### src/rtl/eth_pkg.sv
// eth_pkg: shared definitions for the Ethernet TX arbiter.
// Holds the arbiter state encoding, the requester index constants and
// small index helpers used by eth_tx_arb and eth_rr_pick.
package eth_pkg;

  localparam int NUM_TX_REQ = 3;

  localparam int REQ_ARP  = 0;
  localparam int REQ_ICMP = 1;
  localparam int REQ_UDP  = 2;

  typedef enum logic [1:0] {
    ST_IDLE  = 2'd0,
    ST_GRANT = 2'd1,
    ST_XMIT  = 2'd2,
    ST_GAP   = 2'd3
  } arb_state_t;

  // Index that follows idx in round-robin order, wrapping after the last requester.
  function automatic logic [1:0] rr_next(input logic [1:0] idx);
    return (idx == 2'(NUM_TX_REQ - 1)) ? 2'd0 : idx + 2'd1;
  endfunction

  // Requester index of a one-hot selection vector (0 when empty).
  function automatic logic [1:0] onehot_to_idx(input logic [NUM_TX_REQ-1:0] oh);
    logic [1:0] idx;
    idx = 2'(REQ_ARP);
    if (oh[REQ_ICMP]) idx = 2'(REQ_ICMP);
    if (oh[REQ_UDP])  idx = 2'(REQ_UDP);
    return idx;
  endfunction

endpackage

### src/rtl/eth_rr_pick.sv
// eth_rr_pick: combinational round-robin selector.
// Scans the pending vector starting at i_ptr and wrapping around; the first
// pending requester found is returned one-hot on o_pick with o_valid high.
module eth_rr_pick
  import eth_pkg::*;
(
  input  logic [NUM_TX_REQ-1:0] i_pending,
  input  logic [1:0]            i_ptr,
  output logic [NUM_TX_REQ-1:0] o_pick,
  output logic                  o_valid
);

  logic [2:0] w_idx;

  // Walk the requesters in rotated order and keep the first pending one.
  always_comb begin
    o_pick  = '0;
    o_valid = 1'b0;
    w_idx   = '0;
    for (int k = 0; k < NUM_TX_REQ; k++) begin
      w_idx = {1'b0, i_ptr} + 3'(k);
      if (w_idx >= 3'(NUM_TX_REQ)) begin
        w_idx = w_idx - 3'(NUM_TX_REQ);
      end
      if (!o_valid && i_pending[w_idx[1:0]]) begin
        o_pick[w_idx[1:0]] = 1'b1;
        o_valid            = 1'b1;
      end
    end
  end

endmodule

### src/rtl/eth_tx_arb.sv
// eth_tx_arb: round-robin arbiter that shares one GMII TX path between the
// ARP, ICMP and UDP frame sources.
//
// Handshake: a source raises req_start for one clock to ask for the bus; the
// request is held in a pending bit until the arbiter answers with a one-clock
// grant pulse, which the source uses as its start strobe. The owner then
// drives its GMII lanes and signals the end of the frame with a one-clock
// req_done pulse. Only the owner's lanes and req_done are ever looked at.
//
// Optional feature: define ETH_TX_ARB_WDOG_EN to build a per-frame watchdog
// that aborts a frame lasting MAX_FRAME_CYCLES clocks; without it abort is 0.
module eth_tx_arb
  import eth_pkg::*;
#(
  parameter int unsigned IFG_CYCLES       = 12,
  parameter int unsigned MAX_FRAME_CYCLES = 3100
) (
  input  logic                    clk,
  input  logic                    rst_n,
  input  logic [NUM_TX_REQ-1:0]   req_start,
  input  logic [NUM_TX_REQ-1:0]   req_done,
  input  logic [NUM_TX_REQ-1:0]   req_gmii_tx_en,
  input  logic [8*NUM_TX_REQ-1:0] req_gmii_txd,
  output logic [NUM_TX_REQ-1:0]   grant,
  output logic                    gmii_tx_en,
  output logic [7:0]              gmii_txd,
  output logic                    busy,
  output logic                    abort,
  output arb_state_t              dbg_state
);

  // Last GAP count value; an IFG of 0 still spends one clock in GAP.
  localparam logic [15:0] GAP_LAST = (IFG_CYCLES == 0) ? 16'd0 : 16'(IFG_CYCLES - 1);

  arb_state_t            r_state;
  logic [NUM_TX_REQ-1:0] r_pending;
  logic [1:0]            r_ptr;
  logic [1:0]            r_owner;
  logic                  r_done_seen;
  logic [15:0]           r_gap_cnt;
  logic [NUM_TX_REQ-1:0] r_grant;
  logic                  r_tx_en;
  logic [7:0]            r_txd;

  logic [NUM_TX_REQ-1:0] w_pick;
  logic                  w_valid;
  logic [NUM_TX_REQ-1:0] w_clr;
  logic                  w_own_en;
  logic [7:0]            w_own_txd;
  logic                  w_own_done;

`ifdef ETH_TX_ARB_WDOG_EN
  localparam logic [15:0] WDOG_LAST = (MAX_FRAME_CYCLES == 0) ? 16'd0 : 16'(MAX_FRAME_CYCLES - 1);
  logic [15:0] r_wdog;
  logic        r_abort;
`endif

  eth_rr_pick u_pick (
    .i_pending (r_pending),
    .i_ptr     (r_ptr),
    .o_pick    (w_pick),
    .o_valid   (w_valid)
  );

  // Pending bit of the requester being granted is cleared as the grant registers.
  always_comb begin
    w_clr = '0;
    if (r_state == ST_IDLE && w_valid) begin
      w_clr = w_pick;
    end
  end

  // Route the current owner's lanes and done strobe; all other sources are ignored.
  always_comb begin
    w_own_en   = 1'b0;
    w_own_txd  = 8'h00;
    w_own_done = 1'b0;
    case (r_owner)
      2'(REQ_ARP): begin
        w_own_en   = req_gmii_tx_en[REQ_ARP];
        w_own_txd  = req_gmii_txd[8*REQ_ARP +: 8];
        w_own_done = req_done[REQ_ARP];
      end
      2'(REQ_ICMP): begin
        w_own_en   = req_gmii_tx_en[REQ_ICMP];
        w_own_txd  = req_gmii_txd[8*REQ_ICMP +: 8];
        w_own_done = req_done[REQ_ICMP];
      end
      2'(REQ_UDP): begin
        w_own_en   = req_gmii_tx_en[REQ_UDP];
        w_own_txd  = req_gmii_txd[8*REQ_UDP +: 8];
        w_own_done = req_done[REQ_UDP];
      end
      default: ;
    endcase
  end

  // Arbiter FSM with its registered grant, data path and abort outputs.
  always_ff @(posedge clk or negedge rst_n) begin
    if (!rst_n) begin
      r_state     <= ST_IDLE;
      r_pending   <= '0;
      r_ptr       <= '0;
      r_owner     <= '0;
      r_done_seen <= 1'b0;
      r_gap_cnt   <= '0;
      r_grant     <= '0;
      r_tx_en     <= 1'b0;
      r_txd       <= 8'h00;
`ifdef ETH_TX_ARB_WDOG_EN
      r_wdog      <= '0;
      r_abort     <= 1'b0;
`endif
    end else begin
      // A new request in the clearing cycle keeps the pending bit set.
      r_pending <= (r_pending & ~w_clr) | req_start;
      r_grant   <= '0;
      r_tx_en   <= 1'b0;
      r_txd     <= 8'h00;
`ifdef ETH_TX_ARB_WDOG_EN
      r_abort   <= 1'b0;
`endif
      case (r_state)
        ST_IDLE: begin
          if (w_valid) begin
            r_state     <= ST_GRANT;
            r_grant     <= w_pick;
            r_owner     <= onehot_to_idx(w_pick);
            r_ptr       <= rr_next(onehot_to_idx(w_pick));
            r_done_seen <= 1'b0;
          end
        end
        ST_GRANT: begin
          // A done strobe this early is remembered and honoured in XMIT.
          r_state     <= ST_XMIT;
          r_done_seen <= w_own_done;
          r_tx_en     <= w_own_en;
          r_txd       <= w_own_txd;
`ifdef ETH_TX_ARB_WDOG_EN
          r_wdog      <= '0;
`endif
        end
        ST_XMIT: begin
          r_tx_en <= w_own_en;
          r_txd   <= w_own_txd;
          if (r_done_seen || w_own_done) begin
            r_state   <= ST_GAP;
            r_gap_cnt <= '0;
          end
`ifdef ETH_TX_ARB_WDOG_EN
          else if (r_wdog == WDOG_LAST) begin
            r_state   <= ST_GAP;
            r_gap_cnt <= '0;
            r_abort   <= 1'b1;
            r_tx_en   <= 1'b0;
            r_txd     <= 8'h00;
          end else begin
            r_wdog <= r_wdog + 16'd1;
          end
`endif
        end
        ST_GAP: begin
          if (r_gap_cnt == GAP_LAST) begin
            r_state <= ST_IDLE;
          end else begin
            r_gap_cnt <= r_gap_cnt + 16'd1;
          end
        end
        default: r_state <= ST_IDLE;
      endcase
    end
  end

  assign grant      = r_grant;
  assign gmii_tx_en = r_tx_en;
  assign gmii_txd   = r_txd;
  assign busy       = (r_state != ST_IDLE);
  assign dbg_state  = r_state;
`ifdef ETH_TX_ARB_WDOG_EN
  assign abort      = r_abort;
`else
  assign abort      = 1'b0;
`endif

endmodule

### config.mk
export PLATFORM = asap7
export DESIGN_NAME = eth_tx_arb
export DESIGN_NICKNAME = d
export VERILOG_FILES = /design/src/rtl/eth_pkg.sv /design/src/rtl/eth_rr_pick.sv /design/src/rtl/eth_tx_arb.sv
export SDC_FILE = /design/constraint.sdc
export NUM_CORES = 1
export LEC_CHECK = 0
export BUFFER_PORTS_ARGS = -buffer_cell BUFx2_ASAP7_75t_R
export CAP_MARGIN = 30
export CORE_MARGIN = 1
export CORE_UTILIZATION = 40
export CORNER = BC
export CTS_BUF_LIST = BUFx4_ASAP7_75t_R BUFx8_ASAP7_75t_R
export CTS_CLUSTER_DIAMETER = 50
export DETAILED_ROUTE_END_ITERATION = 8
export PLACE_DENSITY_LB_ADDON = 0.08
export SYNTH_ARGS = -nofsm -noshare
export SYNTH_HDL_FRONTEND = slang
export SYNTH_SLANG_ARGS = --single-unit
export TNS_END_PERCENT = 50
### constraint.sdc
# times in ps, capacitances in fF
create_clock -name clk -period 280 [get_ports clk]
set_input_delay 14 -clock clk [delete_from_list [all_inputs] [get_ports clk]]
set_output_delay 14 -clock clk [all_outputs]
set_load 2 [all_outputs]
### asap7_excerpts/config.mk
# Excerpt of asap7/config.mk
# A value set with ?= is a default, which the design's own settings replace.
export DONT_USE_CELLS          = *x1p*_ASAP7* *xp*_ASAP7*
export DONT_USE_CELLS          += SDF* ICG*
export IO_PLACER_H             ?= M4
export IO_PLACER_V             ?= M5
export MIN_ROUTING_LAYER       ?= M2
export MIN_CLK_ROUTING_LAYER   ?= M4
export MAX_ROUTING_LAYER       ?= M7
### asap7_excerpts/tech.lef
# Excerpt of asap7/lef/asap7_tech_1x_201209.lef
LAYER M1
  TYPE ROUTING ;
  DIRECTION VERTICAL ;
  PITCH 0.036 ;
  WIDTH 0.018 ;
END M1
LAYER M2
  TYPE ROUTING ;
  DIRECTION HORIZONTAL ;
  WIDTH 0.018 ;
  PITCH 0.045 0.036 ;
END M2
LAYER M3
  TYPE ROUTING ;
  DIRECTION VERTICAL ;
  PITCH 0.036 ;
  WIDTH 0.018 ;
END M3
LAYER M4
  TYPE ROUTING ;
  DIRECTION HORIZONTAL ;
  PITCH 0.048 ;
  WIDTH 0.024 ;
END M4
LAYER M5
  TYPE ROUTING ;
  DIRECTION VERTICAL ;
  PITCH 0.048 ;
  WIDTH 0.024 ;
END M5
LAYER M6
  TYPE ROUTING ;
  DIRECTION HORIZONTAL ;
  PITCH 0.064 ;
  WIDTH 0.032 ;
END M6
LAYER M7
  TYPE ROUTING ;
  DIRECTION VERTICAL ;
  PITCH 0.064 ;
  WIDTH 0.032 ;
  TYPE ROUTING ;
  DIRECTION VERTICAL ;
END M7
# Excerpt of asap7/lef/asap7sc7p5t_28_R_1x_220121a.lef
SITE asap7sc7p5t
  CLASS CORE ;
  SIZE 0.054 BY 0.270 ;
END asap7sc7p5t
### asap7_excerpts/setRC.tcl
# Excerpt of asap7/setRC.tcl
# kohm/um and fF/um, for estimates until the routed wires are extracted.
set_layer_rc -layer M2 -resistance 4.62311E-02 -capacitance 1.84542E-01
set_layer_rc -layer M3 -resistance 3.63251E-02 -capacitance 1.53955E-01
set_layer_rc -layer M4 -resistance 2.03083E-02 -capacitance 1.89434E-01
set_layer_rc -layer M5 -resistance 1.93005E-02 -capacitance 1.71593E-01
set_layer_rc -layer M6 -resistance 1.18619E-02 -capacitance 1.76146E-01
set_layer_rc -layer M7 -resistance 1.25311E-02 -capacitance 1.47030E-01
set_wire_rc -signal -resistance 3.23151E-02 -capacitance 1.73323E-01
set_wire_rc -clock -resistance 5.13971E-02 -capacitance 1.44549E-01
### asap7_excerpts/cells.lib
/* An excerpt, not the whole library; the values are those that the flow read. Cells: for some kinds
   of gate, the type with the most total area after synthesis (run 1). It also covers part of the
   worst setup path after layout (run 1). Some of that path's arcs have their delay table, in full.
   Where several tables fit an arc's edges, the slowest sets its delay; tables that set no delay on
   this path are left out. Units and nominal conditions, the same in each file, are given once.
   Everything else is left out. */
/* asap7/lib/NLDM/asap7sc7p5t_AO_RVT_FF_nldm_211120.lib.gz */
library (asap7sc7p5t_AO_RVT_FF_nldm_211120) {
  delay_model : table_lookup;
  capacitive_load_unit (1,ff);
  leakage_power_unit : "1pW";
  time_unit : "1ps";
  voltage_unit : "1V";
  input_threshold_pct_fall : 50;
  input_threshold_pct_rise : 50;
  nom_temperature : 0;
  nom_voltage : 0.77;
  output_threshold_pct_fall : 50;
  output_threshold_pct_rise : 50;
  slew_lower_threshold_pct_fall : 10;
  slew_lower_threshold_pct_rise : 10;
  slew_upper_threshold_pct_fall : 90;
  slew_upper_threshold_pct_rise : 90;
  operating_conditions (PVT_0P77V_0C) {
    process : 1;
    temperature : 0;
    voltage : 0.77;
  }
  cell (AO21x1_ASAP7_75t_R) {
    area : 0.08748;
    leakage_power () {
      value : 82.0151;
    }
    pin (Y) {
      direction : output;
      function : "(A1 * A2) + (B)";
    }
    pin (A1) {
      direction : input;
      capacitance : 0.620008;
    }
    pin (A2) {
      direction : input;
      capacitance : 0.634173;
    }
    pin (B) {
      direction : input;
      capacitance : 0.634463;
    }
  }
}
/* asap7/lib/NLDM/asap7sc7p5t_INVBUF_RVT_FF_nldm_220122.lib.gz */
library (asap7sc7p5t_INVBUF_RVT_FF_nldm_211120) {
  cell (INVx1_ASAP7_75t_R) {
    area : 0.04374;
    leakage_power () {
      value : 32.6162;
    }
    pin (Y) {
      direction : output;
      function : "!A";
    }
    pin (A) {
      direction : input;
      capacitance : 0.683716;
    }
  }
}
/* asap7/lib/NLDM/asap7sc7p5t_OA_RVT_FF_nldm_211120.lib.gz */
library (asap7sc7p5t_OA_RVT_FF_nldm_211120) {
  lu_table_template (delay_template_7x7_x1) {
    variable_1 : input_net_transition;
    variable_2 : total_output_net_capacitance;
  }
  cell (OAI21x1_ASAP7_75t_R) {
    area : 0.11664;
    leakage_power () {
      value : 91.5746;
    }
    pin (Y) {
      direction : output;
      function : "(!A1 * !A2) + (!B)";
      timing () {
        related_pin : "B";
        timing_sense : negative_unate;
        timing_type : combinational;
        when : "(!A1 * A2)";
        cell_rise (delay_template_7x7_x1) {
          index_1 ("5, 10, 20, 40, 80, 160, 320");
          index_2 ("0.72, 1.44, 2.88, 5.76, 11.52, 23.04, 46.08");
          values ( \
            "4.5153, 5.54415, 7.57303, 11.4357, 19.1459, 34.3898, 64.7947", \
            "5.77036, 7.0775, 9.24196, 13.1404, 20.8487, 36.113, 66.6582", \
            "7.50921, 9.28714, 12.1151, 16.6274, 24.3531, 39.5391, 69.91", \
            "9.86958, 12.2873, 16.1448, 22.1334, 31.2917, 46.626, 77.0045", \
            "13.2078, 16.3835, 21.5228, 29.6533, 41.9807, 60.5372, 91.1939", \
            "17.9193, 22.0923, 29.0096, 39.9201, 56.6237, 81.5074, 118.539", \
            "24.5461, 30.0234, 39.1347, 53.7712, 76.0547, 110.118, 159.793" \
          );
        }
      }
    }
    pin (A1) {
      direction : input;
      capacitance : 1.23921;
    }
    pin (A2) {
      direction : input;
      capacitance : 1.07892;
    }
    pin (B) {
      direction : input;
      capacitance : 1.37889;
    }
  }
}
/* asap7/lib/NLDM/asap7sc7p5t_SIMPLE_RVT_FF_nldm_211120.lib.gz */
library (asap7sc7p5t_SIMPLE_RVT_FF_nldm_250407) {
  lu_table_template (delay_template_7x7) {
    variable_1 : input_net_transition;
    variable_2 : total_output_net_capacitance;
  }
  cell (AND2x2_ASAP7_75t_R) {
    area : 0.08748;
    cell_leakage_power : 91.3895;
    leakage_power () {
      value : 91.3895;
    }
    pin (Y) {
      direction : output;
      function : "(A * B)";
    }
    pin (A) {
      direction : input;
      capacitance : 0.565527;
    }
    pin (B) {
      direction : input;
      capacitance : 0.577011;
    }
  }
  cell (OR3x2_ASAP7_75t_R) {
    area : 0.10206;
    pin (Y) {
      direction : output;
      function : "(A) + (B) + (C)";
      timing () {
        related_pin : "C";
        timing_sense : positive_unate;
        timing_type : combinational;
        cell_fall (delay_template_7x7) {
          index_1 ("5, 10, 20, 40, 80, 160, 320");
          index_2 ("1.44, 2.88, 5.76, 11.52, 23.04, 46.08, 92.16");
          values ( \
            "24.4282, 27.352, 32.0677, 39.999, 54.1627, 81.231, 134.858", \
            "25.3237, 28.2422, 32.9567, 40.8896, 55.0685, 82.1443, 135.765", \
            "27.023, 29.9376, 34.6591, 42.5824, 56.7753, 83.8553, 137.487", \
            "29.9781, 32.9546, 37.7433, 45.7129, 59.8987, 86.976, 140.602", \
            "34.5943, 37.6557, 42.5685, 50.7063, 65.0995, 92.2696, 145.905", \
            "42.199, 45.4343, 50.6399, 58.895, 73.4605, 100.756, 154.493", \
            "55.0278, 58.5305, 64.044, 72.8799, 87.8003, 115.302, 169.005" \
          );
        }
      }
    }
    pin (A) {
      direction : input;
      capacitance : 0.654571;
    }
    pin (B) {
      direction : input;
      capacitance : 0.613134;
    }
    pin (C) {
      direction : input;
      capacitance : 0.643408;
    }
  }
}
/* asap7/lib/NLDM/asap7sc7p5t_SEQ_RVT_FF_nldm_220123.lib */
library (asap7sc7p5t_SEQ_RVT_FF_nldm_220123) {
  lu_table_template (delay_template_7x7) {
    variable_1 : input_net_transition;
    variable_2 : total_output_net_capacitance;
  }
  cell (DFFASRHQNx1_ASAP7_75t_R) {
    area : 0.37908;
    leakage_power () {
      value : 190.671;
    }
    pin (QN) {
      direction : output;
      function : "IQN";
      timing () {
        related_pin : "CLK";
        timing_sense : non_unate;
        timing_type : rising_edge;
        cell_fall (delay_template_7x7) {
          index_1 ("5, 10, 20, 40, 80, 160, 320");
          index_2 ("0.72, 1.44, 2.88, 5.76, 11.52, 23.04, 46.08");
          values ( \
            "36.5224, 40.4407, 46.7566, 56.3899, 71.9257, 99.6584, 153.253", \
            "38.0546, 41.9779, 48.2945, 57.9249, 73.4601, 101.169, 154.744", \
            "40.8568, 44.7739, 51.0991, 60.73, 76.2625, 103.966, 157.508", \
            "45.0069, 48.9207, 55.2367, 64.8754, 80.4174, 108.155, 161.747", \
            "50.5199, 54.4289, 60.7485, 70.3828, 85.9414, 113.695, 167.257", \
            "57.7569, 61.6462, 67.9493, 77.5765, 93.1119, 120.851, 174.49", \
            "66.8251, 70.6945, 76.9778, 86.5942, 102.135, 129.85, 183.41" \
          );
        }
      }
    }
    pin (CLK) {
      direction : input;
      capacitance : 0.503152;
    }
    pin (D) {
      direction : input;
      capacitance : 0.623429;
    }
    pin (RESETN) {
      direction : input;
      capacitance : 0.802909;
    }
    pin (SETN) {
      direction : input;
      capacitance : 1.16446;
    }
    ff (IQN,IQNN) {
      clear : "!SETN";
      clocked_on : "CLK";
      next_state : "!D";
      preset : "!RESETN";
    }
  }
}
* Use of the excerpt's cells after synthesis (run 1)
Cells by type:
- DFFASRHQNx1 | number 37, total area 14.026 sq um
- AO21x1 | number 23, total area 2.012 sq um
- AND2x2 | number 22, total area 1.925 sq um
- INVx1 | number 40, total area 1.750 sq um
- OAI21x1 | number 11, total area 1.283 sq um
- OR3x2 | number 2, total area 0.204 sq um
- other types (30) | number 93, total area 9.929 sq um
- all cells | number 228, total area 31.128 sq um

* Slew, load and delay along the final worst setup path (run 1)
Loads are pin plus wire capacitance. Wire resistance can move a delay away from a plain table lookup.
Launch: kind reg-to-reg, launch clock arrival 40.7 ps
Arcs:
- DFFASRHQNx1 | pins CLK->QN, transitions rise->fall, input wire delay 0.0 ps, input transition 17.7 ps, fanout 7, load capacitance 6.27 fF, arc delay 61.3 ps, output arrival 102.1 ps
- OR3x1 | pins C->Y, transitions fall->fall, input wire delay 0.3 ps, input transition 44.1 ps, fanout 9, load capacitance 7.85 fF, arc delay 44.3 ps, output arrival 146.7 ps
- OR4x1 | pins A->Y, transitions fall->fall, input wire delay 0.9 ps, input transition 45.7 ps, fanout 2, load capacitance 1.61 fF, arc delay 34.8 ps, output arrival 182.4 ps
- OR3x2 | pins C->Y, transitions fall->fall, input wire delay 0.3 ps, input transition 15.4 ps, fanout 6, load capacitance 5.24 fF, arc delay 32.8 ps, output arrival 215.5 ps
- OR3x1 | pins C->Y, transitions fall->fall, input wire delay 0.5 ps, input transition 20.7 ps, fanout 1, load capacitance 1.41 fF, arc delay 24.9 ps, output arrival 240.8 ps
- OAI21x1 | pins B->Y, transitions fall->rise, input wire delay 0.1 ps, input transition 12.7 ps, fanout 1, load capacitance 0.66 fF, arc delay 6.1 ps, output arrival 247.0 ps
End of the path: data arrival time 247.0 ps, data required time 308.4 ps, slack 61.3 ps

==> results of run 1 <==
[state kept, by name (all words and copies together) (netlist names)]
register     flops
r_done_seen      1
r_ptr            2
gmii_tx_en       1
dbg_state        2
r_gap_cnt       16
r_pending        3
grant            3
r_owner          1
gmii_txd         8
[per-layer routing]
| layer | track usage (%) | up-vias |
|---|---|---|
| M5 | 2.67 | 0 |
| M1 | - | 940 |
| M7 | 0 | - |
| M6 | 0 | 0 |
| M4 | 2.64 | 45 |
| M3 | 13.4 | 121 |
| M2 | 15.1 | 1267 |
[layout by cell type (no fill, tap or decap), types with 8 or more instances in the layout]
master        n
DFFASRHQNx1  37
AND3x1       11
OAI21x1      11
BUFx2        65
AO22x1       11
OR3x1         8
AO21x1       23
AND2x2       22
INVx1        40
TIEHIx1      37
[metrics by stage]
step                      setup WS (ps)  total power (W)  area (um2)  instances
after CTS                          61.6         0.000852        39.4        395
after floorplan                    80.2         0.000655        32.7        264
after detailed placement           64.7         0.000725        37.5        371
after global routing               53.8         0.000881        39.4        395
final                              61.4         0.000845        39.4        395
after global placement             66.6         0.000725        37.5        371
[how the worst min path moves through the flow]
stage,start,end,slack (ps),cells after the start
2_1_floorplan,rst_n,dbg_state[0],-3,0
3_3_place_gp,req_start[0],r_pending[0],27,2
3_5_place_dp,req_start[0],r_pending[0],27,2
4_1_cts,req_start[1],r_pending[1],4,4
5_1_grt,req_start[2],r_pending[2],4,4
6_report,rst_n,gmii_txd[3],2,2
[worst reg2reg max path, stage delays in order, from the launching register on]
cell         delay [ps]
DFFASRHQNx1          61
OR3x1                45
OR4x1                36
OR3x2                33
OR3x1                25
OAI21x1               6
[power by group through the flow]
stage                     combinational, W  clock, W  sequential [W]
after floorplan                   0.000387         0        0.000268
after global placement            0.000442         0        0.000283
after detailed placement          0.000441         0        0.000284
after CTS                         0.000447  0.000126        0.000279
after global routing              0.000468  0.000130        0.000283
final                             0.000444  0.000122        0.000279
[timing repair]
action,CTS,global route
endpoints found under the hold margin,49,0
endpoints found under the setup margin,0,0
setup buffers,0,0
hold buffers,16,0
[cells by family after synthesis]
logic type / Yosys count
AO/OA/AOI/OAI: 64
XOR/XNOR: 1
buffers and inverters: 50
flip-flops: 37
other: 2
AND/OR/NAND/NOR: 74
[final cells by class]
class	instances	area, um2	share of cell area, %
Tie cell	38	1.66	4.22
Clock inverter	2	0.117	0.296
Multi-Input combinational cell	139	14.3	36.3
Tap cell	64	1.87	4.74
Clock buffer	6	0.612	1.55
Timing Repair Buffer	69	5.09	12.9
Sequential cell	37	14.0	35.6
Inverter	40	1.75	4.44
==> impl_metrics.py, run 1 <==
metrics = {
    "cts": {
        "numCtsBuffers": 5,
        "cts.sinks": 37,
        "cts.repair.resized": 0,
        "clk_pin_slew_worst_paths_ps": 18,
        "clockBufferDepth": 2,
        "htree_num_levels": 2,
        "clock_latency_ps": 42,
        "cts_tree": "done",
        "cts_root_buf": "BUFx4",
    },
    "run": {
        "drv_cap": 0,
    },
    "setup_path": {
        "start_kind": "flop",
        "reg2reg_from": "r_gap_cnt[0]",
        "critical_path_class": "flop to flop",
        "crit_end": "r_gap_cnt[14]",
        "crit_start": "r_gap_cnt[0]",
        "worstSetupEndpointType": "flop",
        "critical_path_buf_inv_count": 0,
        "rr_worst_depth": 5,
        "worst-path-stages": 5,
        "critPathSlowestCell": "DFFASRHQNx1",
        "cp_cell_sequence": "OR3x1 -> OR4x1 -> OR3x2 -> OR3x1 -> OAI21x1",
        "slowest_delay_ps": 61,
        "worst_r2r_endpoint": "r_gap_cnt[14]",
        "r2r_setup_slack_ps": 61,
        "cp_common_cell": "OR3x1",
        "cp_data_arrival_time_ps": 247,
        "crit_fanout": 9,
        "critPathTopFamily": "simple AND/OR/NAND/NOR gates",
        "required_ps": 308,
    },
    "global_route": {
        "grt_usage_pct": 6.90,
        "grt_max_degree": 38,
        "grt_first_pass_wirelength_um": 1010,
        "grt_overflow": 0,
        "grt_pass1_vias": 2271,
    },
    "yosys": {
        "yosysMostFrequentCell": "INVx1",
        "synth-seq-cells": 37,
        "syn_area_um2": 31.1,
        "ys.flop_type": "DFFASRHQNx1",
        "ys_types": 36,
        "synth_comb_area_leader": "compound AO/OA/AOI/OAI gates",
        "synth_compound_area_share_pct": 23.2,
        "syn_area_per_cell_um2": 0.137,
        "synth_fa_ha_area_share_pct": 0,
        "synthXorXnorAreaFrac_pct": 0.515,
        "ys_warn_count": 1,
        "ys_seq_area_share_pct": 45.1,
        "synthTopCellsByCount": "INVx1, DFFASRHQNx1, AO21x1",
        "synthSimpleGateAreaFrac_pct": 22.2,
        "synth_top_area_cell": "DFFASRHQNx1",
        "ys_async_sr_fraction_pct": 100,
        "synth_top_area_share_pct": 45.1,
        "synthCells": 228,
        "yosys-top-cells-area": "DFFASRHQNx1, AO21x1, AND2x2",
    },
    "drt": {
        "wl_m2_um": 241,
        "wl_per_cell_um": 1.61,
        "avgViaCountPerCell": 6.01,
        "first_pass_iters": 4,
        "drcViolationCount": 0,
        "top_layer": "M5",
        "drt-initial-drc-count": 53,
        "antenna_left": 0,
        "wl_m4_um": 51,
        "vias": 2373,
        "wl_um": 635,
        "dr_wl_m3_um": 301,
    },
    "pwr": {
        "pwr-share-comb_pct": 52.5,
        "leakage_nw": 18.6,
        "vdd_ir_drop_max_mv": 4.69,
        "internal-power_w": 0.000497,
        "clockPowerShare_pct": 14.5,
        "switchingPower_w": 0.000348,
        "p_seq_share_pct": 33.0,
        "power.density_nw_per_um2": 21400,
        "swShare_pct": 41.2,
    },
    "cells_and_area": {
        "layout-drive-gt1-share_pct": 37.2,
        "antennaDiodeCount": 0,
        "syn_to_final_growth_pct": 26.6,
        "finalCoreUtilization_pct": 52.1,
        "finalNetCount": 365,
        "fillCellCount": 427,
    },
    "die": {
        "core_area_um2": 75.6,
        "die-area_um2": 117,
        "die_w_um": 10.8,
        "die_y_um": 10.8,
        "rows": 32,
        "io_pins": 51,
        "start_util_pct": 41.2,
    },
    "sta": {
        "fmax_mhz": 4570,
        "slew_headroom_pct": 61.6,
        "hold_ws_ps": 2.47,
        "skew_ps": 3.64,
        "fin_crit_sh_pct": 78.1,
        "finalHoldViolCount": 0,
        "finalSetupTns_ps": 0,
        "setup_viol": 0,
        "slew_viol_final": 0,
        "worst_pin_slew_ps": 123,
        "rsz0062_at_grt": "no",
        "period_minus_slack_ps": 219,
    },
    "placed_design": {
        "portBuffers": 49,
        "place_congestion": 0.540,
        "place_hpwl_um": 458,
    },
    "hold_path": {
        "min_path_type": "input pin to async pin",
    },
    "run_status": {
        "outcome": "completed",
    },
}
Power figures use the tool's default switching activity.
==> run 2: changes to the inputs <==
==> constraint.sdc (replaced) <==
# times in ps, capacitances in fF
create_clock -name clk -period 177 [get_ports clk]
set_input_delay 8.85 -clock clk [delete_from_list [all_inputs] [get_ports clk]]
set_output_delay 8.85 -clock clk [all_outputs]
set_load 2 [all_outputs]
==> run 2 against run 1 <==
The run now ends with setup timing unresolved. Worst setup slack lost 72 ps. Clock skew shrank 0.27 ps. Total power grew 78%. Clock power grew 57%. Sequential power grew 47%. Non-clock buffer count grew 41. Critical path depth is the same.
==> impl_metrics.py, run 2 (synthesis gave the netlist of run 1 again) <==
metrics = {
    "cts": {
        "cts_tree": "done",
        "cts_root_buf": "BUFx4",
        "cts.sinks": 37,
        "clk_pin_slew_worst_paths_ps": 17,
        "htree_num_levels": 2,
        "clockBufferDepth": 2,
        "clock_latency_ps": 42,
        "numCtsBuffers": 5,
    },
    "sta": {
        "setup_ws_ps": -10.8,
        "slew_viol_final": 0,
        "worst_pin_slew_ps": 125,
        "fin_crit_sh_pct": 106,
        "skew_ps": 3.37,
        "fmax_mhz": 5320,
        "period_minus_slack_ps": 188,
        "rsz0062_at_grt": "yes",
        "setup_viol": 14,
        "finalHoldViolCount": 0,
        "slew_headroom_pct": 61.1,
    },
    "global_route": {
        "grt_usage_pct": 7.49,
        "grt_pass1_vias": 2511,
        "grt_overflow": 0,
        "grt_max_degree": 38,
        "grt_first_pass_wirelength_um": 1110,
    },
    "run": {
        "drv_cap": 0,
    },
    "cells_and_area": {
        "finalNetCount": 406,
        "multi_input_area_um2": 14.4,
        "fin_area_um2": 43.3,
        "regArea_um2": 14.0,
        "antennaDiodeCount": 0,
        "mostFrequentLayoutCell": "BUFx2",
        "largest_register_ffs": 16,
        "largest-register": "r_gap_cnt",
        "layout-drive-gt1-share_pct": 44.9,
        "fillCellCount": 445,
        "final_cell_mix": "BUFx2, INVx1, DFFASRHQNx1, TIEHIx1, BUFx3",
        "syn_to_final_growth_pct": 39.0,
    },
    "hold_path": {
        "holdPathStages": 4,
        "min_to": "gmii_txd[6]",
        "min_path_type": "input pin to flop",
        "hold_path_startpoint": "req_gmii_txd[22]",
    },
    "die": {
        "die-area_um2": 117,
        "die_w_um": 10.8,
        "start_util_pct": 41.2,
        "io_pins": 51,
        "die_y_um": 10.8,
        "rows": 32,
        "core_area_um2": 75.6,
    },
    "setup_path": {
        "r2r_setup_slack_ps": -11,
        "crit_start": "r_gap_cnt[6]",
        "cp_data_arrival_time_ps": 216,
        "critical_path_class": "flop to flop",
        "reg2reg_from": "r_gap_cnt[6]",
        "slowest_delay_ps": 48,
        "critPathSlowestCell": "DFFASRHQNx1",
        "required_ps": 205,
        "rr_worst_depth": 5,
        "start_kind": "flop",
        "worst_r2r_endpoint": "r_gap_cnt[14]",
        "worstSetupEndpointType": "flop",
        "cp_cell_sequence": "OR4x2 -> OR4x1 -> OR3x2 -> OR3x1 -> OAI21x1",
        "crit_fanout": 6,
    },
    "placed_design": {
        "place_hpwl_um": 488,
        "place_congestion": 0.524,
        "portBuffers": 49,
        "placed_cell_area_um2": 40.3,
    },
    "drt": {
        "avgViaCountPerCell": 5.94,
        "wl_m2_um": 244,
        "antenna_left": 0,
        "vias": 2589,
        "wl_um": 672,
        "wl_per_cell_um": 1.54,
        "dr_wl_m3_um": 325,
        "first_pass_iters": 2,
        "drt-initial-drc-count": 41,
        "drcViolationCount": 0,
        "wl_m4_um": 58,
    },
    "pwr": {
        "vdd_ir_drop_max_mv": 9.02,
        "power.density_nw_per_um2": 34700,
        "leakage_nw": 23.9,
        "power.total_w": 0.00150,
    },
    "run_status": {
        "outcome": "complete, but fails checks",
        "violations": "setup timing",
    },
}
run 2: cell count changes in the layout (fill, tap and decap cells not counted), sizes merged:
cell	change
BUF	+41
run 2: what timing repair did:
action / in CTS / in global routing
cloned: 1 / 0
pin swaps: 9 / 7
hold endpoints to repair: 49 / 0
gates resized for setup: 5 / 1
setup endpoints to repair: 15 / 18
hold buffers: 21 / 0
setup buffers: 3 / 2
run 2: worst max path at each step:
stage / end / cells after the start / slack, ps
global route: r_gap_cnt[14] / 5 / -15
detailed placement: r_gap_cnt[0] / 6 / -13
CTS: r_gap_cnt[14] / 5 / -12
finish: r_gap_cnt[14] / 5 / -11
global placement: r_gap_cnt[0] / 6 / -12
floorplan: r_gap_cnt[14] / 5 / -22
run 2: metal layers:
metal  up-vias  GRT usage, %
M7           -             0
M6           0             0
M5           2          2.89
M4          43          2.67
M3         121          15.6
M2        1401          15.4
M1        1022             -
run 2: layout make-up:
type / instances / share of cell area, %
Clock buffer: 6 / 1.42
Clock inverter: 2 / 0.270
Inverter: 40 / 4.08
Multi-Input combinational cell: 139 / 33.2
Sequential cell: 37 / 32.4
Tap cell: 64 / 4.31
Tie cell: 38 / 3.84
Timing Repair Buffer: 110 / 20.4
run 2: worst max-delay path: cells and delay by family, from the launching register on:
| family | cells | cell delay, ps |
|---|---|---|
| flip-flops | 1 | 48 |
| AO/OA/AOI/OAI | 1 | 6 |
| AND/OR/NAND/NOR | 4 | 119 |
run 2: metrics by stage:
stage	setup slack [ps]	TNS [ps]	util, %	hold slack [ps]	cells
5_1_grt	-15.4	-141	57.2	1.02	436
3_5_place_dp	-13.1	-122	53.3	22.2	401
6_report	-10.8	-80.2	57.2	2.09	436
2_1_floorplan	-22.0	-122	-	-8.05	264
3_3_place_gp	-11.8	-107	53.3	22.0	401
4_1_cts	-12.0	-81.2	56.9	1.27	434
run 2: power by group:
| part | total (W) | internal, W | switching (W) | leakage [nW] |
|---|---|---|---|---|
| clock network | 0.000192 | 0.0000847 | 0.000108 | 0.522 |
| registers | 0.000409 | 0.000358 | 0.0000506 | 3.98 |
| logic | 0.000901 | 0.000472 | 0.000429 | 19.3 |
| total | 0.00150 | 0.000914 | 0.000588 | 23.9 |
==> run 3: changes to the inputs <==
--- a/config.mk
+++ b/config.mk
@@ -16,5 +16,7 @@
 export PLACE_DENSITY_LB_ADDON = 0.08
 export SYNTH_ARGS = -nofsm -noshare
 export SYNTH_HDL_FRONTEND = slang
+export SYNTH_HIERARCHICAL = 1
+export SYNTH_MINIMUM_KEEP_SIZE = 0
 export SYNTH_SLANG_ARGS = --single-unit
 export TNS_END_PERCENT = 50
==> run 3 against run 2 <==
Final cell count grew 5.5%. Critical path type unchanged. Critical path depth is the same. Die area grew 3.5%. Total power grew 21%. The run ends with hold timing, setup timing unresolved. Fmax shrank 5.9%. Sequential cell count is the same.
==> impl_metrics.py, run 3 <==
metrics = {
    "run": {
        "drv_cap": 0,
    },
    "cts": {
        "cts_tree": "done",
        "cts.sinks": 37,
        "cts_root_buf": "BUFx4",
        "clock_latency_ps": 41,
        "htree_num_levels": 2,
        "clockBufferDepth": 2,
        "clk_pin_slew_worst_paths_ps": 16,
        "numCtsBuffers": 5,
    },
    "cells_and_area": {
        "finalNetCount": 429,
        "fillCellCount": 479,
        "layout-drive-gt1-share_pct": 42.9,
        "syn_to_final_growth_pct": 38.7,
        "final_cell_mix": "BUFx2, BUFx3, INVx1",
        "antennaDiodeCount": 0,
        "largest_register_ffs": 16,
        "largest-register": "r_gap_cnt",
        "multi_input_area_um2": 15.4,
        "regArea_um2": 14.0,
        "instances_no_fill": 460,
        "mostFrequentLayoutCell": "BUFx2",
    },
    "sta": {
        "skew_ps": 2.28,
        "setup_ws_ps": -22.7,
        "rsz0062_at_grt": "yes",
        "slew_headroom_pct": 58.2,
        "fmax_mhz": 5010,
        "fin_crit_sh_pct": 113,
        "hold_ws_ps": -3.76,
        "slew_viol_final": 0,
        "period_minus_slack_ps": 200,
        "setup_viol": 16,
        "finalHoldViolCount": 3,
        "worst_pin_slew_ps": 134,
    },
    "pwr": {
        "pwr-share-comb_pct": 63.3,
        "internal-power_w": 0.00109,
        "leakage_nw": 25.2,
        "switchingPower_w": 0.000726,
        "swShare_pct": 40.1,
        "p_seq_share_pct": 25.3,
        "vdd_ir_drop_max_mv": 8.18,
        "power.density_nw_per_um2": 40200,
        "clockPowerShare_pct": 11.4,
    },
    "setup_path": {
        "crit_end": "r_gap_cnt[13]",
        "critical_path_class": "flop to flop",
        "worstSetupEndpointType": "flop",
        "start_kind": "flop",
        "cp_data_arrival_time_ps": 237,
        "required_ps": 215,
        "rr_worst_depth": 5,
        "crit_fanout": 4,
        "crit_start": "r_gap_cnt[0]",
        "reg2reg_from": "r_gap_cnt[0]",
        "r2r_setup_slack_ps": -23,
        "worst_r2r_endpoint": "r_gap_cnt[13]",
    },
    "run_status": {
        "outcome": "complete, but fails checks",
        "violations": "hold timing, setup timing",
    },
    "drt": {
        "avgViaCountPerCell": 5.64,
        "first_pass_iters": 2,
        "wl_um": 663,
        "wl_m2_um": 271,
        "drcViolationCount": 0,
        "vias": 2594,
        "wl_per_cell_um": 1.44,
        "antenna_left": 0,
        "drt-initial-drc-count": 35,
        "dr_wl_m3_um": 316,
        "wl_m4_um": 37,
    },
    "die": {
        "io_pins": 51,
        "die-area_um2": 121,
        "rows": 33,
        "start_util_pct": 40.7,
        "die_w_um": 11.0,
        "die_y_um": 11.0,
        "core_area_um2": 79.9,
    },
    "global_route": {
        "grt_usage_pct": 7.13,
        "grt_pass1_vias": 2548,
        "grt_overflow": 0,
        "grt_max_degree": 38,
        "grt_first_pass_wirelength_um": 1130,
    },
    "placed_design": {
        "place_hpwl_um": 510,
        "portBuffers": 49,
        "place_inst": 435,
        "place_congestion": 0.535,
    },
    "yosys": {
        "synth-seq-cells": 37,
        "ys_async_sr_fraction_pct": 100,
        "yosys-top-cells-area": "DFFASRHQNx1, AO21x1, AND2x2",
        "ys_warn_count": 33,
        "synth_top_area_cell": "DFFASRHQNx1",
        "synth_top_area_share_pct": 43.2,
        "syn_area_um2": 32.5,
        "ys_seq_area_share_pct": 43.2,
        "synthTopCellsByCount": "INVx1, AO21x1, DFFASRHQNx1",
        "ys.flop_type": "DFFASRHQNx1",
        "ys_types": 34,
        "yosysMostFrequentCell": "INVx1",
        "synthCells": 251,
        "syn_area_per_cell_um2": 0.129,
    },
    "hold_path": {
        "min_path_type": "input pin to async pin",
    },
}
-- run 3: cell types whose count changed after synthesis, moves of 4 or more --
| cell | delta |
|---|---|
| OR4x1 | -6 |
| AO22x1 | -10 |
| OA211x2 | -5 |
| AO21x1 | +14 |
| NAND2x1 | +7 |
| BUFx2 | +6 |
| AOI21x1 | +4 |
| AND3x1 | +6 |
-- run 3: final cells by class --
cell class	count	share of cell area [%]
multi-input cells	155	34.2
tie cells	38	3.69
flip-flops and latches	37	31.1
clock buffers	7	1.75
inverters	43	4.30
well taps	66	4.27
repair buffers	114	20.7
-- run 3: what timing repair did --
item | CTS | global route
gates cloned | 0 | 0
gates resized for setup | 2 | 3
hold buffers | 16 | 0
hold endpoints to repair | 47 | 0
setup buffers | 2 | 1
setup endpoints to repair | 16 | 28
pin swaps | 16 | 4
-- run 3: cells by family after synthesis --
kind of cell | synth area share (%)
buffers and inverters | 9.38
XOR/XNOR | 0.987
flip-flops | 43.2
AND/OR/NAND/NOR | 24.1
AO/OA/AOI/OAI | 22.1
other | 0.269
-- run 3: metal layers --
metal  GRT usage, %  up-vias  share of wire, %
M1                -     1071                 -
M2             16.4     1386                41
M3             13.9       97                48
M4             2.05       40               5.6
M5             2.58        0               5.6
M6                0        0                 0
M7                0        -                 0
-- run 3: how the worst min path moves through the flow --
stage | slack (ps) | from | cells past startpoint | end
detailed placement | 21 | req_start[1] | 3 | r_pending[1]
CTS | 0.1 | req_gmii_txd[21] | 4 | gmii_txd[5]
global route | 0.2 | req_gmii_tx_en[2] | 4 | gmii_tx_en
finish | -4 | rst_n | 2 | gmii_txd[4]
floorplan | -8 | rst_n | 0 | dbg_state[0]
global placement | 20 | req_start[1] | 3 | r_pending[1]
-- run 3: through the flow --
step	setup slack [ps]	setup TNS, ps	util (%)	power, W	cell area (um2)
2_1_floorplan	-49.9	-357	-	0.00126	34.1
4_1_cts	-23.6	-167	56.3	0.00182	45.0
3_5_place_dp	-21.9	-195	53.6	0.00160	42.8
6_report	-22.7	-152	56.4	0.00181	45.1
3_3_place_gp	-20.8	-195	53.6	0.00160	42.8
5_1_grt	-26.0	-219	56.4	0.00189	45.1
-- run 3: power by group through the flow --
stage,clock network (W),registers (W),logic (W)
floorplan,0,0.000470,0.000786
global placement,0,0.000465,0.00113
detailed placement,0,0.000466,0.00113
CTS,0.000210,0.000458,0.00115
global route,0.000220,0.000464,0.00121
finish,0.000207,0.000458,0.00115
-- run 3: worst max-delay path: stages (launching register included) --
cell         delay [ps]
DFFASRHQNx1          43
OR5x1                38
OR4x2                37
OR4x2                36
OA211x2              23
AO21x2               18
